--- config.mk ---
export PLATFORM = ihp-sg13g2
export DESIGN_NAME = bit_error_injector
export DESIGN_NICKNAME = d
export VERILOG_FILES = /design/src/rtl/bit_error_injector.sv
export SDC_FILE = /design/constraint.sdc
export NUM_CORES = 1
export LEC_CHECK = 0
export BUFFER_PORTS_ARGS = -buffer_cell sg13g2_buf_2
export CORE_MARGIN = 24
export CORE_UTILIZATION = 58
export CTS_CLUSTER_SIZE = 4
export DETAILED_ROUTE_END_ITERATION = 16
export HOLD_SLACK_MARGIN = 0.15
export PLACE_DENSITY_LB_ADDON = 0.2
export SYNTH_ARGS = -nofsm -noshare
export SYNTH_HDL_FRONTEND = slang
export SYNTH_SLANG_ARGS = --single-unit
--- constraint.sdc ---
create_clock -name clk -period 1.5 [get_ports clk]
set_input_delay 0.075 -clock clk [delete_from_list [all_inputs] [get_ports clk]]
set_output_delay 0.075 -clock clk [all_outputs]
set_load 0.03 [all_outputs]
--- src/rtl/bit_error_injector.sv ---
// rtl/bit_error_injector.sv - flips exactly k LFSR-chosen bits of a byte (optional seed port via SEED_LOAD_EN)
module bit_error_injector (
    input  logic       clk,
    input  logic       rst,
    input  logic       in_valid,
    output logic       in_ready,
    input  logic [7:0] in_data,
    input  logic [3:0] in_weight,
    output logic       out_valid,
    input  logic       out_ready,
    output logic [7:0] out_data,
    output logic [7:0] out_mask
`ifdef SEED_LOAD_EN
    ,
    input  logic       seed_valid,
    input  logic [7:0] seed_in
`endif
);

    localparam logic [7:0] SEED_DEFAULT = 8'hA5;

    typedef enum logic [1:0] {
        IDLE  = 2'd0,
        BUILD = 2'd1,
        HOLD  = 2'd2
    } state_t;

    state_t     state, state_next;
    logic [7:0] ref_data;
    logic [3:0] weight;
    logic [7:0] mask;
    logic [3:0] count;
    logic [7:0] lfsr;

    logic [2:0] idx;
    logic [7:0] hit_mask;
    logic [3:0] hit_count;
    logic       done;
    logic [3:0] weight_clamped;
    logic [7:0] lfsr_step;
    logic       fire;

    always_comb begin
        in_ready       = (state == IDLE);
        out_valid      = (state == HOLD);
        fire           = in_valid && (state == IDLE);
        weight_clamped = (in_weight > 4'd8) ? 4'd8 : in_weight;
        idx            = lfsr[2:0];
        hit_mask       = mask | (8'd1 << idx);
        hit_count      = count + {3'b000, ~mask[idx]};
        done           = (hit_count == weight);
        lfsr_step      = {lfsr[6:0], lfsr[7] ^ lfsr[5] ^ lfsr[4] ^ lfsr[3]};
        state_next     = state;
        case (state)
            IDLE: begin
                if (fire) state_next = (weight_clamped == 4'd0) ? HOLD : BUILD;
            end
            BUILD: begin
                if (done) state_next = HOLD;
            end
            HOLD: begin
                if (out_ready) state_next = IDLE;
            end
            default: state_next = IDLE;
        endcase
    end

    always_ff @(posedge clk or posedge rst) begin
        if (rst) state <= IDLE;
        else     state <= state_next;
    end

    always_ff @(posedge clk or posedge rst) begin
        if (rst) begin
            ref_data <= 8'h00;
            weight   <= 4'd0;
            mask     <= 8'h00;
            count    <= 4'd0;
            lfsr     <= SEED_DEFAULT;
            out_data <= 8'h00;
            out_mask <= 8'h00;
        end else begin
            case (state)
                IDLE: begin
`ifdef SEED_LOAD_EN
                    // A zero seed would lock the LFSR, so it maps to the default.
                    if (seed_valid) lfsr <= (seed_in == 8'h00) ? SEED_DEFAULT : seed_in;
`endif
                    if (fire) begin
                        ref_data <= in_data;
                        weight   <= weight_clamped;
                        mask     <= 8'h00;
                        count    <= 4'd0;
                        if (weight_clamped == 4'd0) begin
                            out_data <= in_data;
                            out_mask <= 8'h00;
                        end
                    end
                end
                BUILD: begin
                    mask  <= hit_mask;
                    count <= hit_count;
                    lfsr  <= lfsr_step;
                    if (done) begin
                        out_mask <= hit_mask;
                        out_data <= ref_data ^ hit_mask;
                    end
                end
                default: begin
                end
            endcase
        end
    end

endmodule

==> results of run 1 <==
-- cells in the final DEF (no fill, tap or decap), drive strengths merged, types with 11 or more instances in the layout --
cell | Yosys | routed
dfrbpq | 50 | 50
dlygate4sd3 | 0 | 17
mux2 | 13 | 13
nor2 | 41 | 41
buf | 16 | 75
inv | 8 | 14
o21ai | 26 | 26
xnor2 | 11 | 11
a21o | 18 | 18
nand3 | 17 | 17
a21oi | 16 | 16
nand2 | 20 | 20
-- metal layers --
| metal | GRT usage | share of wire | vias up | wire length (um) |
|---|---|---|---|---|
| Metal4 | 0 | 0.024 | 0 | 218 |
| Metal5 | 0 | 0 | - | 0 |
| Metal2 | 0.183 | 0.59 | 971 | 5270 |
| Metal3 | 0.0894 | 0.39 | 46 | 3440 |
| Metal1 | - | - | 1141 | - |
-- how the worst min path moves through the flow --
| stage | cells past startpoint | to |
|---|---|---|
| 2_1_floorplan | 2 | weight[0] |
| 3_3_place_gp | 3 | weight[1] |
| 3_5_place_dp | 3 | weight[1] |
| 4_1_cts | 4 | weight[3] |
| 5_1_grt | 4 | weight[3] |
| 6_report | 4 | weight[3] |
-- timing repair --
action                                 CTS  global route
resized for setup                        1             3
endpoints found under the hold margin   25             0
setup endpoints to repair                1            17
hold buffers                            17             0
-- stage by stage --
step / util / area (um2) / power (W)
floorplan: - / 4760 / 0.00479
global placement: 0.647 / 5070 / 0.00517
detailed placement: 0.647 / 5070 / 0.00524
CTS: 0.703 / 5520 / 0.00581
global route: 0.704 / 5520 / 0.00615
finish: 0.704 / 5520 / 0.00580
-- critical path: stages, from the launching register on --
cell	delay [ns]
sg13g2_dfrbpq_2	0.25
sg13g2_mux2_2	0.20
sg13g2_mux4_1	0.22
sg13g2_a221oi_1	0.13
sg13g2_buf_1	0.13
sg13g2_nand2b_2	0.11
sg13g2_buf_2	0.14
sg13g2_a21o_1	0.12
-- power breakdown --
group / internal [W] / switching (W)
Combinational: 0.00105 / 0.00120
Sequential: 0.00267 / 0.000345
Clock: 0.000233 / 0.000299
Total: 0.00396 / 0.00184
-- flip-flops by register name, indices dropped and copies added (netlist names) --
name      flops
lfsr          8
mask          8
out_data      8
out_mask      8
ref_data      8
count         4
weight        4
state         2
-- kinds of logic after synthesis --
group / share of synthesized area
compound gates: 0.159
xor+xnor: 0.0397
buf+inv: 0.0576
flops: 0.515
mux: 0.0580
simple gates: 0.171
-- layout make-up --
type                       count  share of cell area
timing repair buffer          83               0.150
inverter                       8             0.00789
clock inverter                 6             0.00592
multi-input combinational    197               0.368
sequential                    50               0.444
clock buffer                   9              0.0237
==> out/results.md, run 1 <==
Run status
- **run status** finished clean

STA
- **relative max-transition margin** 0.897
- **worst hold-check slack** 0.228 ns
- **smallest setup slack after layout** 0.0848 ns
- **Sum Neg Setup Slack** 0 ns
- **Max Fclk** 0.707 GHz
- **number of endpoints failing setup at the final stage** 0
- **portion of the clock cycle consumed by the worst path in the final layout** 0.943
- **final-report max-slew violation count** 0
- **pins over their fanout limit** 0
- **final setup skew** 0.00868 ns
- **Final Hold Fails** 0
- **setup repair after global routing missed its margin** no
- **Period minus WS final** 1.42 ns
- **actual slew at the worst max-slew pin** 0.259 ns

Global routing
- **GR Util All Layers** 0.0652
- **number of antenna violations at the first check in global routing** 0
- **via count of the first global-routing pass** 2,231
- **largest net degree at the start of global routing** 9
- **global-route wire length before repair** 14.2 mm
- **GR Overflow Total** 0

Min path
- **hold path startpoint** in_valid
- **path category of the worst min-delay check** in2reg

Floorplanning
- **number of tap cells added at floorplan** 0
- **Die Wd** 139 um
- **site row count** 23
- **overall die area** 0.0192 mm2
- **top-level I/O count** 34
- **initial standard-cell utilization of the core** 0.606
- **core footprint** 0.00785 mm2
- **DIE HEIGHT** 139 um

Yosys
- **Unique masters post-synth** 28
- **post-synthesis cell type with the largest combined area** sg13g2_dfrbpq_1
- **total of flip-flops plus latches after synthesis** 50
- **ys flop type** sg13g2_dfrbpq_1
- **share of the yosys chip area belonging to registers** 0.515
- **proportion of netlist area held by the largest area contributor** 0.515
- **average size of a mapped cell** 17.6 um2
- **Synth Net Count** 287
- **Post-Synthesis Cell Area** 0.00476 mm2
- **top cell types by occurrence after synthesis** sg13g2_dfrbpq_1 (50), sg13g2_nor2_1 (41), sg13g2_o21ai_1 (26)
- **most numerous cell in the Yosys netlist** sg13g2_dfrbpq_1
- **gate count of the mapped netlist** 271
- **synth top area cells** sg13g2_dfrbpq_1 (51%), sg13g2_nor2_1 (6.3%), sg13g2_o21ai_1 (5.0%)
- **count of yosys warnings during synthesis** 1

Worst setup path
- **kind of critical path** reg2reg
- **peak fanout along the critical path** 8
- **worst reg2reg startpoint** lfsr[0]
- **required time at the endpoint of the critical path** 1.62 ns
- **kind of end point of the critical path** flop
- **Critical Path End** out_mask[7]
- **arrival time of the worst setup path** 1.54 ns
- **startpoint of the most critical setup path** lfsr[0]
- **reg-to-reg critical path endpoint** out_mask[7]
- **R2R setup slack** 0.08 ns
- **startpoint type of the worst setup path** flop
- **number of cells traversed by the worst register-to-register path** 7

Cells and area
- **footprint of the flip-flops and latches** 0.00245 mm2
- **number of standard cells in the layout, taps in and fillers out** 353
- **area added between synthesis and finish** 16.1%
- **diode count** 0
- **area of the multi-input gates** 0.00203 mm2
- **fill cell total of the finished layout** 374
- **final net count** 365
- **proportion of layout cells with a drive suffix above 1** 0.147

Drt
- **DR vias** 2,158
- **Final ANT Viol Nets** 0
- **initial drt markers** 200
- **wire length after detailed routing** 8.93 mm
- **post-DR wirelength/cell** 25.3 um
- **detailed-router iteration count before antenna repair** 4
- **Post-route DRC** 0
- **DR vias/cell** 6.11

Placed design
- **total instance count after detailed placement** 321
- **PortBufs** 33
- **DP Wirelength** 6.69 mm
- **Post-Place Worst Slack** 0.0310 ns
- **global placement routability congestion** 0.492

Power and ir drop
- **total leakage power** 180 nW
- **power per cell area** 1050 mW/mm2
- **peak supply drop** 8.73 mV

Clocking
- **number of H-tree branching levels** 3
- **Clock Tree Root** sg13g2_buf_4
- **TritonCTS buffer count** 9
- **number of sinks on the clock net** 50
- **clock-pin slew on the worst setup and hold paths** 0.05 ns
- **setup fix buffers added after clock tree synthesis** 0
- **clock tree from TritonCTS** built
- **clock buffer depth** 2
- **insertion delay of the later-clocked pin in the worst-skew pair** 0.24 ns

Flow run
- **maxcap violations** 0

Power figures use the tool's default switching activity.
==> run 2: changes to the inputs <==
Settings changed: CORE_UTILIZATION 58 to 41, CTS_BUF_LIST set to sg13g2_buf_4.
==> out/results.md, run 2 (same netlist as run 1, synthesis figures left out) <==
STA
- **setup repair after global routing missed its margin** no
- **Final Hold Fails** 0, unchanged
- **relative max-transition margin** 0.897, about the same
- **Sum Neg Setup Slack** 0 ns, unchanged
- **actual slew at the worst max-slew pin** 0.259 ns, -0.000247 ns
- **final setup skew** 0.00594 ns, -0.00275 ns
- **final-report max-slew violation count** 0, unchanged
- **number of endpoints failing setup at the final stage** 0, unchanged
- **pins over their fanout limit** 0, unchanged
- **portion of the clock cycle consumed by the worst path in the final layout** 0.939, -0.00468
- **Period minus WS final** 1.41 ns, -0.00703 ns
- **Max Fclk** 0.710 GHz, +0.50%
- **worst hold-check slack** 0.158 ns, -0.0695 ns

Global routing
- **number of antenna violations at the first check in global routing** 0, unchanged
- **GR Util All Layers** 0.0531, -0.0122
- **GR Overflow Total** 0, unchanged
- **Metal3 track utilization from global routing** 0.0829, -0.00653
- **global-route wire length before repair** 14.4 mm, +1.1%
- **largest net degree at the start of global routing** 9, unchanged
- **global-route Metal2 utilization** 0.135, -0.0475
- **GRT Metal4 Usage** 0, unchanged
- **GR peak layer** Metal2
- **via count of the first global-routing pass** 2,311, +3.6%

Drt
- **DR vias/cell** 6.08, -0.47%
- **wire length after detailed routing** 8.96 mm, +0.29%
- **DR vias** 2,160, +0.093%
- **detailed-router iteration count before antenna repair** 4, unchanged
- **Final ANT Viol Nets** 0, unchanged
- **initial drt markers** 100, -50%
- **Post-route DRC** 0, unchanged
- **post-DR wirelength/cell** 25.2 um, -0.27%

Clocking
- **number of H-tree branching levels** 3, unchanged
- **clock-pin slew on the worst setup and hold paths** 0.05 ns, about the same
- **TritonCTS buffer count** 9, unchanged
- **Clock Tree Root** sg13g2_buf_4
- **number of sinks on the clock net** 50, unchanged
- **clock buffer depth** 2, unchanged
- **clock tree from TritonCTS** built
- **insertion delay of the later-clocked pin in the worst-skew pair** 0.24 ns, about the same

Cells and area
- **final net count** 367, +0.55%
- **most frequent standard cell in the layout excluding fill and tap cells** sg13g2_dfrbpq_1
- **most frequent cells in the layout** sg13g2_dfrbpq_1 (49), sg13g2_nor2_1 (41), sg13g2_buf_2 (37), sg13g2_buf_1 (30), sg13g2_o21ai_1 (26)
- **area added between synthesis and finish** 16.6%
- **proportion of layout cells with a drive suffix above 1** 0.144, -0.00365
- **diode count** 0, unchanged

Floorplanning
- **initial standard-cell utilization of the core** 0.434, -0.173
- **top-level I/O count** 34, unchanged
- **core footprint** 0.0110 mm2, +40%
- **site row count** 27, +17%
- **DIE HEIGHT** 156 um, +12%
- **Die Wd** 156 um, +12%
- **number of tap cells added at floorplan** 0, unchanged
- **overall die area** 0.0242 mm2, +26%

Worst setup path
- **list of cells traversed by the critical path** mux2_2, mux4_1, a221oi_1, o21ai_1, buf_4, a221oi_1
- **CP peak stage delay** 0.25 ns, about the same
- **critical-path cell with the highest stage delay** sg13g2_mux4_1
- **kind of critical path** reg2reg
- **cell seen most often among critical-path stages** sg13g2_a221oi_1
- **R2R setup slack** 0.09 ns, about the same
- **critical path buffer and inverter count** 1, -1
- **kind of end point of the critical path** flop
- **top cell family by delay on the critical path** compound AO/OA/AOI/OAI gates
- **number of cells traversed by the worst register-to-register path** 6, -1
- **peak fanout along the critical path** 8, unchanged
- **required time at the endpoint of the critical path** 1.59 ns, -0.03 ns
- **worst reg2reg startpoint** lfsr[0]
- **reg-to-reg critical path endpoint** out_data[6]
- **arrival time of the worst setup path** 1.50 ns, -0.04 ns
- **startpoint type of the worst setup path** flop

Placed design
- **PortBufs** 33, unchanged
- **global placement routability congestion** 0.493, +0.18%
- **DP Wirelength** 6.72 mm, +0.33%

Min path
- **path category of the worst min-delay check** in2async

Power and ir drop
- **power per cell area** 1050 mW/mm2, -0.18%
- **sum of internal, switching and leakage power** 0.00581 W, +0.25%
- **total leakage power** 370 nW, +110%
- **peak supply drop** 12.4 mV, +42%

Flow run
- **maxcap violations** 0, unchanged

Run status
- **run status** finished clean

-- run 2: cell count changes in the layout (fill, tap and decap cells not counted), sizes merged --
cell | previous run | this run
dlygate4sd3 | 17 | 16
buf | 75 | 78
-- run 2: report_power, final --
group	total [W]	internal, W	switching [W]
clock	0.000541	0.000233	0.000308
sequential	0.00299	0.00267	0.000323
combinational	0.00228	0.00107	0.00121
total	0.00581	0.00397	0.00184
-- run 2: what timing repair did --
action                     CTS  global route
setup endpoints to repair    4            16
setup buffers                0             1
pin swaps                    0             1
hold endpoints to repair    22             0
gates resized for setup      1             4
hold buffers                16             0
-- run 2: area by class of cell --
type | count | area, um2
clock buffer | 9 | 131
clock inverter | 6 | 32.7
fill | 641 | 5430
inverter | 8 | 43.5
multi-input combinational | 197 | 2030
sequential | 50 | 2450
timing repair buffer | 85 | 853
-- run 2: worst register-to-register path, stage delays in order, from the launching register on --
cell	delay (ns)
sg13g2_dfrbpq_2	0.24
sg13g2_mux2_2	0.19
sg13g2_mux4_1	0.25
sg13g2_a221oi_1	0.18
sg13g2_o21ai_1	0.12
sg13g2_buf_4	0.12
sg13g2_a221oi_1	0.16
-- run 2: how the worst max path moves through the flow --
stage          startpoint     endpoint  slack (ns)  depth (start not counted)
6_report          lfsr[0]  out_data[6]        0.09                          6
4_1_cts           lfsr[0]  out_mask[3]        0.01                          6
3_3_place_gp      lfsr[0]  out_mask[6]        0.09                          6
2_1_floorplan     lfsr[0]  out_mask[3]        0.09                          9
5_1_grt           lfsr[0]  out_data[6]        0.01                          6
3_5_place_dp      lfsr[0]  out_data[3]       0.006                          6
-- run 2: through the flow --
step / utilization / setup slack (ns) / instance area (um2) / std cells
3_5_place_dp: 0.465 / 0.00592 / 5100 / 323
4_1_cts: 0.504 / 0.0110 / 5530 / 354
2_1_floorplan: - / 0.0946 / 4760 / 271
6_report: 0.505 / 0.0919 / 5540 / 355
5_1_grt: 0.505 / 0.0125 / 5540 / 355
3_3_place_gp: 0.465 / 0.0948 / 5100 / 323
-- run 2: routing by layer --
layer / vias up / wire [um]
Metal5: - / 0
Metal4: 0 / 92
Metal3: 20 / 3830
Metal2: 990 / 5030
Metal1: 1150 / -
==> run 3: changes to the inputs <==
Settings changed: ABC_CLOCK_PERIOD_IN_PS set to 1650, CORE_UTILIZATION 41 to 25.
Clock period 1.5 ns to 1.65 ns, I/O delays scaled along.
==> out/results.md, run 3 (same netlist as run 1, synthesis figures left out) <==
Run status
- **run status** finished clean

STA
- **Max Fclk** 0.656 GHz, -7.7%
- **final setup skew** 0.00766 ns, +0.00172 ns
- **Period minus WS final** 1.53 ns, +0.117 ns
- **setup repair after global routing missed its margin** no
- **portion of the clock cycle consumed by the worst path in the final layout** 0.924, -0.0144
- **final-report max-slew violation count** 0, unchanged
- **number of endpoints failing setup at the final stage** 0, unchanged
- **actual slew at the worst max-slew pin** 0.271 ns, +0.0118 ns
- **Final Hold Fails** 0, unchanged
- **relative max-transition margin** 0.892, -0.00471
- **Sum Neg Setup Slack** 0 ns, unchanged
- **pins over their fanout limit** 0, unchanged

Clocking
- **clock tree from TritonCTS** built
- **Clock Tree Root** sg13g2_buf_4
- **clock buffer depth** 2, unchanged
- **number of sinks on the clock net** 50, unchanged
- **number of H-tree branching levels** 3, unchanged
- **insertion delay of the later-clocked pin in the worst-skew pair** 0.24 ns, about the same
- **clock-pin slew on the worst setup and hold paths** 0.06 ns, about the same
- **TritonCTS buffer count** 9, unchanged

Floorplanning
- **overall die area** 0.0346 mm2, +43%
- **top-level I/O count** 34, unchanged
- **Die Wd** 186 um, +19%
- **DIE HEIGHT** 186 um, +19%
- **initial standard-cell utilization of the core** 0.261, -0.173
- **number of tap cells added at floorplan** 0, unchanged
- **core footprint** 0.0182 mm2, +66%
- **site row count** 35, +30%

Worst setup path
- **startpoint type of the worst setup path** flop
- **list of cells traversed by the critical path** mux2_2, mux4_1, a221oi_1, o21ai_1, buf_2, a221oi_1
- **peak fanout along the critical path** 8, unchanged
- **CP peak stage delay** 0.26 ns, about the same
- **kind of end point of the critical path** flop
- **cell seen most often among critical-path stages** sg13g2_a221oi_1
- **critical-path cell with the highest stage delay** sg13g2_mux4_1
- **arrival time of the worst setup path** 1.62 ns, +0.12 ns
- **kind of critical path** reg2reg
- **top cell family by delay on the critical path** compound AO/OA/AOI/OAI gates
- **required time at the endpoint of the critical path** 1.74 ns, +0.15 ns
- **critical path buffer and inverter count** 1, unchanged

Cells and area
- **area added between synthesis and finish** 16.6%, about the same
- **fill cell total of the finished layout** 1,223, +91%
- **proportion of layout cells with a drive suffix above 1** 0.134, -0.00921
- **area of the multi-input gates** 0.00203 mm2, unchanged
- **final net count** 369, +0.54%
- **most frequent cells in the layout** sg13g2_dfrbpq_1 (50), sg13g2_nor2_1 (41), sg13g2_buf_2 (36), sg13g2_buf_1 (33), sg13g2_o21ai_1 (26)
- **most frequent standard cell in the layout excluding fill and tap cells** sg13g2_dfrbpq_1
- **final core utilization** 0.304, -0.201
- **diode count** 0, unchanged
- **footprint of the flip-flops and latches** 0.00245 mm2, about the same

Drt
- **initial drt markers** 102, +2.0%
- **Metal3 routed WL** 4.49 mm, +17%
- **Post-route DRC** 0, unchanged
- **Final ANT Viol Nets** 0, unchanged
- **Metal4 WL** 94 um, +2.2%
- **length of routed wiring on Metal2** 5.44 mm, +8.0%
- **post-DR wirelength/cell** 28.1 um, +11%
- **DR vias** 2,150, -0.46%
- **DR vias/cell** 6.02, -1.0%
- **detailed-router iteration count before antenna repair** 4, unchanged
- **wire length after detailed routing** 10.0 mm, +12%

Placed design
- **global placement routability congestion** 0.455, -7.8%
- **PortBufs** 33, unchanged
- **DP Wirelength** 7.48 mm, +11%

Global routing
- **GR Overflow Total** 0, unchanged
- **largest net degree at the start of global routing** 9, unchanged
- **via count of the first global-routing pass** 2,338, +1.2%
- **GR Util All Layers** 0.0412, -0.0119
- **global-route wire length before repair** 15.8 mm, +9.7%
- **number of antenna violations at the first check in global routing** 0, unchanged

Power and ir drop
- **power per cell area** 963 mW/mm2, -8.2%
- **total leakage power** 819 nW, +120%
- **peak supply drop** 17.7 mV, +43%

Flow run
- **maxcap violations** 0, unchanged

Min path
- **path category of the worst min-delay check** in2reg

## run 3: worst reg2reg max path, stage delays in order, from the launching register on
cell and delay, ns:
sg13g2_dfrbpq_1 0.25, sg13g2_mux2_2 0.21, sg13g2_mux4_1 0.26, sg13g2_a221oi_1 0.19, sg13g2_o21ai_1 0.14, sg13g2_buf_2 0.16
sg13g2_a221oi_1 0.17
## run 3: area by class of cell
cell class	count	share of cell area
clock inverters	6	0.00589
repair buffers	87	0.155
clock buffers	9	0.0235
flip-flops and latches	50	0.441
multi-input cells	197	0.367
inverters	8	0.00785
## run 3: worst paths after layout
check                              start     endpoint  slack (ns)  depth (start not counted)
max in group asynchronous            rst     count[2]        0.64                          5
worst min-delay path            in_valid    weight[2]        0.23                          4
worst max register to register   lfsr[0]  out_data[4]        0.12                          6
worst min register to register   lfsr[6]      lfsr[7]        0.28                          1
worst max-delay path             lfsr[0]  out_data[4]        0.12                          6
min in group asynchronous            rst  ref_data[2]        0.53                          3
## run 3: timing repair
action | 4_1_cts | 5_1_grt
resized for setup | 0 | 1
endpoints found under the setup margin | 0 | 8
hold buffers | 17 | 0
setup buffers | 0 | 6
endpoints found under the hold margin | 23 | 0
## run 3: routing by layer
metal / part of all wire / GRT usage / vias to the layer above
Metal3: 0.45 / 0.0676 / 22
Metal1: - / - / 1151
Metal4: 0.0094 / 0 / 2
Metal5: 0.0011 / 0 / -
Metal2: 0.54 / 0.101 / 975
## run 3: where the power goes
group	switching (W)	total, W	internal (W)
logic	0.00114	0.00212	0.000985
clock network	0.000291	0.000504	0.000213
registers	0.000295	0.00272	0.00242
total	0.00172	0.00534	0.00362
## run 3: metrics by stage
| step | setup WS [ns] | cells | total power, W | area (um2) | hold WS (ns) |
|---|---|---|---|---|---|
| finish | 0.125 | 357 | 0.00534 | 5550 | 0.228 |
| global route | 0.0164 | 357 | 0.00575 | 5550 | 0.222 |
| CTS | 0.0799 | 351 | 0.00535 | 5500 | 0.210 |
| detailed placement | 0.101 | 319 | 0.00480 | 5060 | 0.266 |
| global placement | 0.201 | 319 | 0.00480 | 5060 | 0.270 |
| floorplan | 0.245 | 271 | 0.00435 | 4760 | 0.191 |
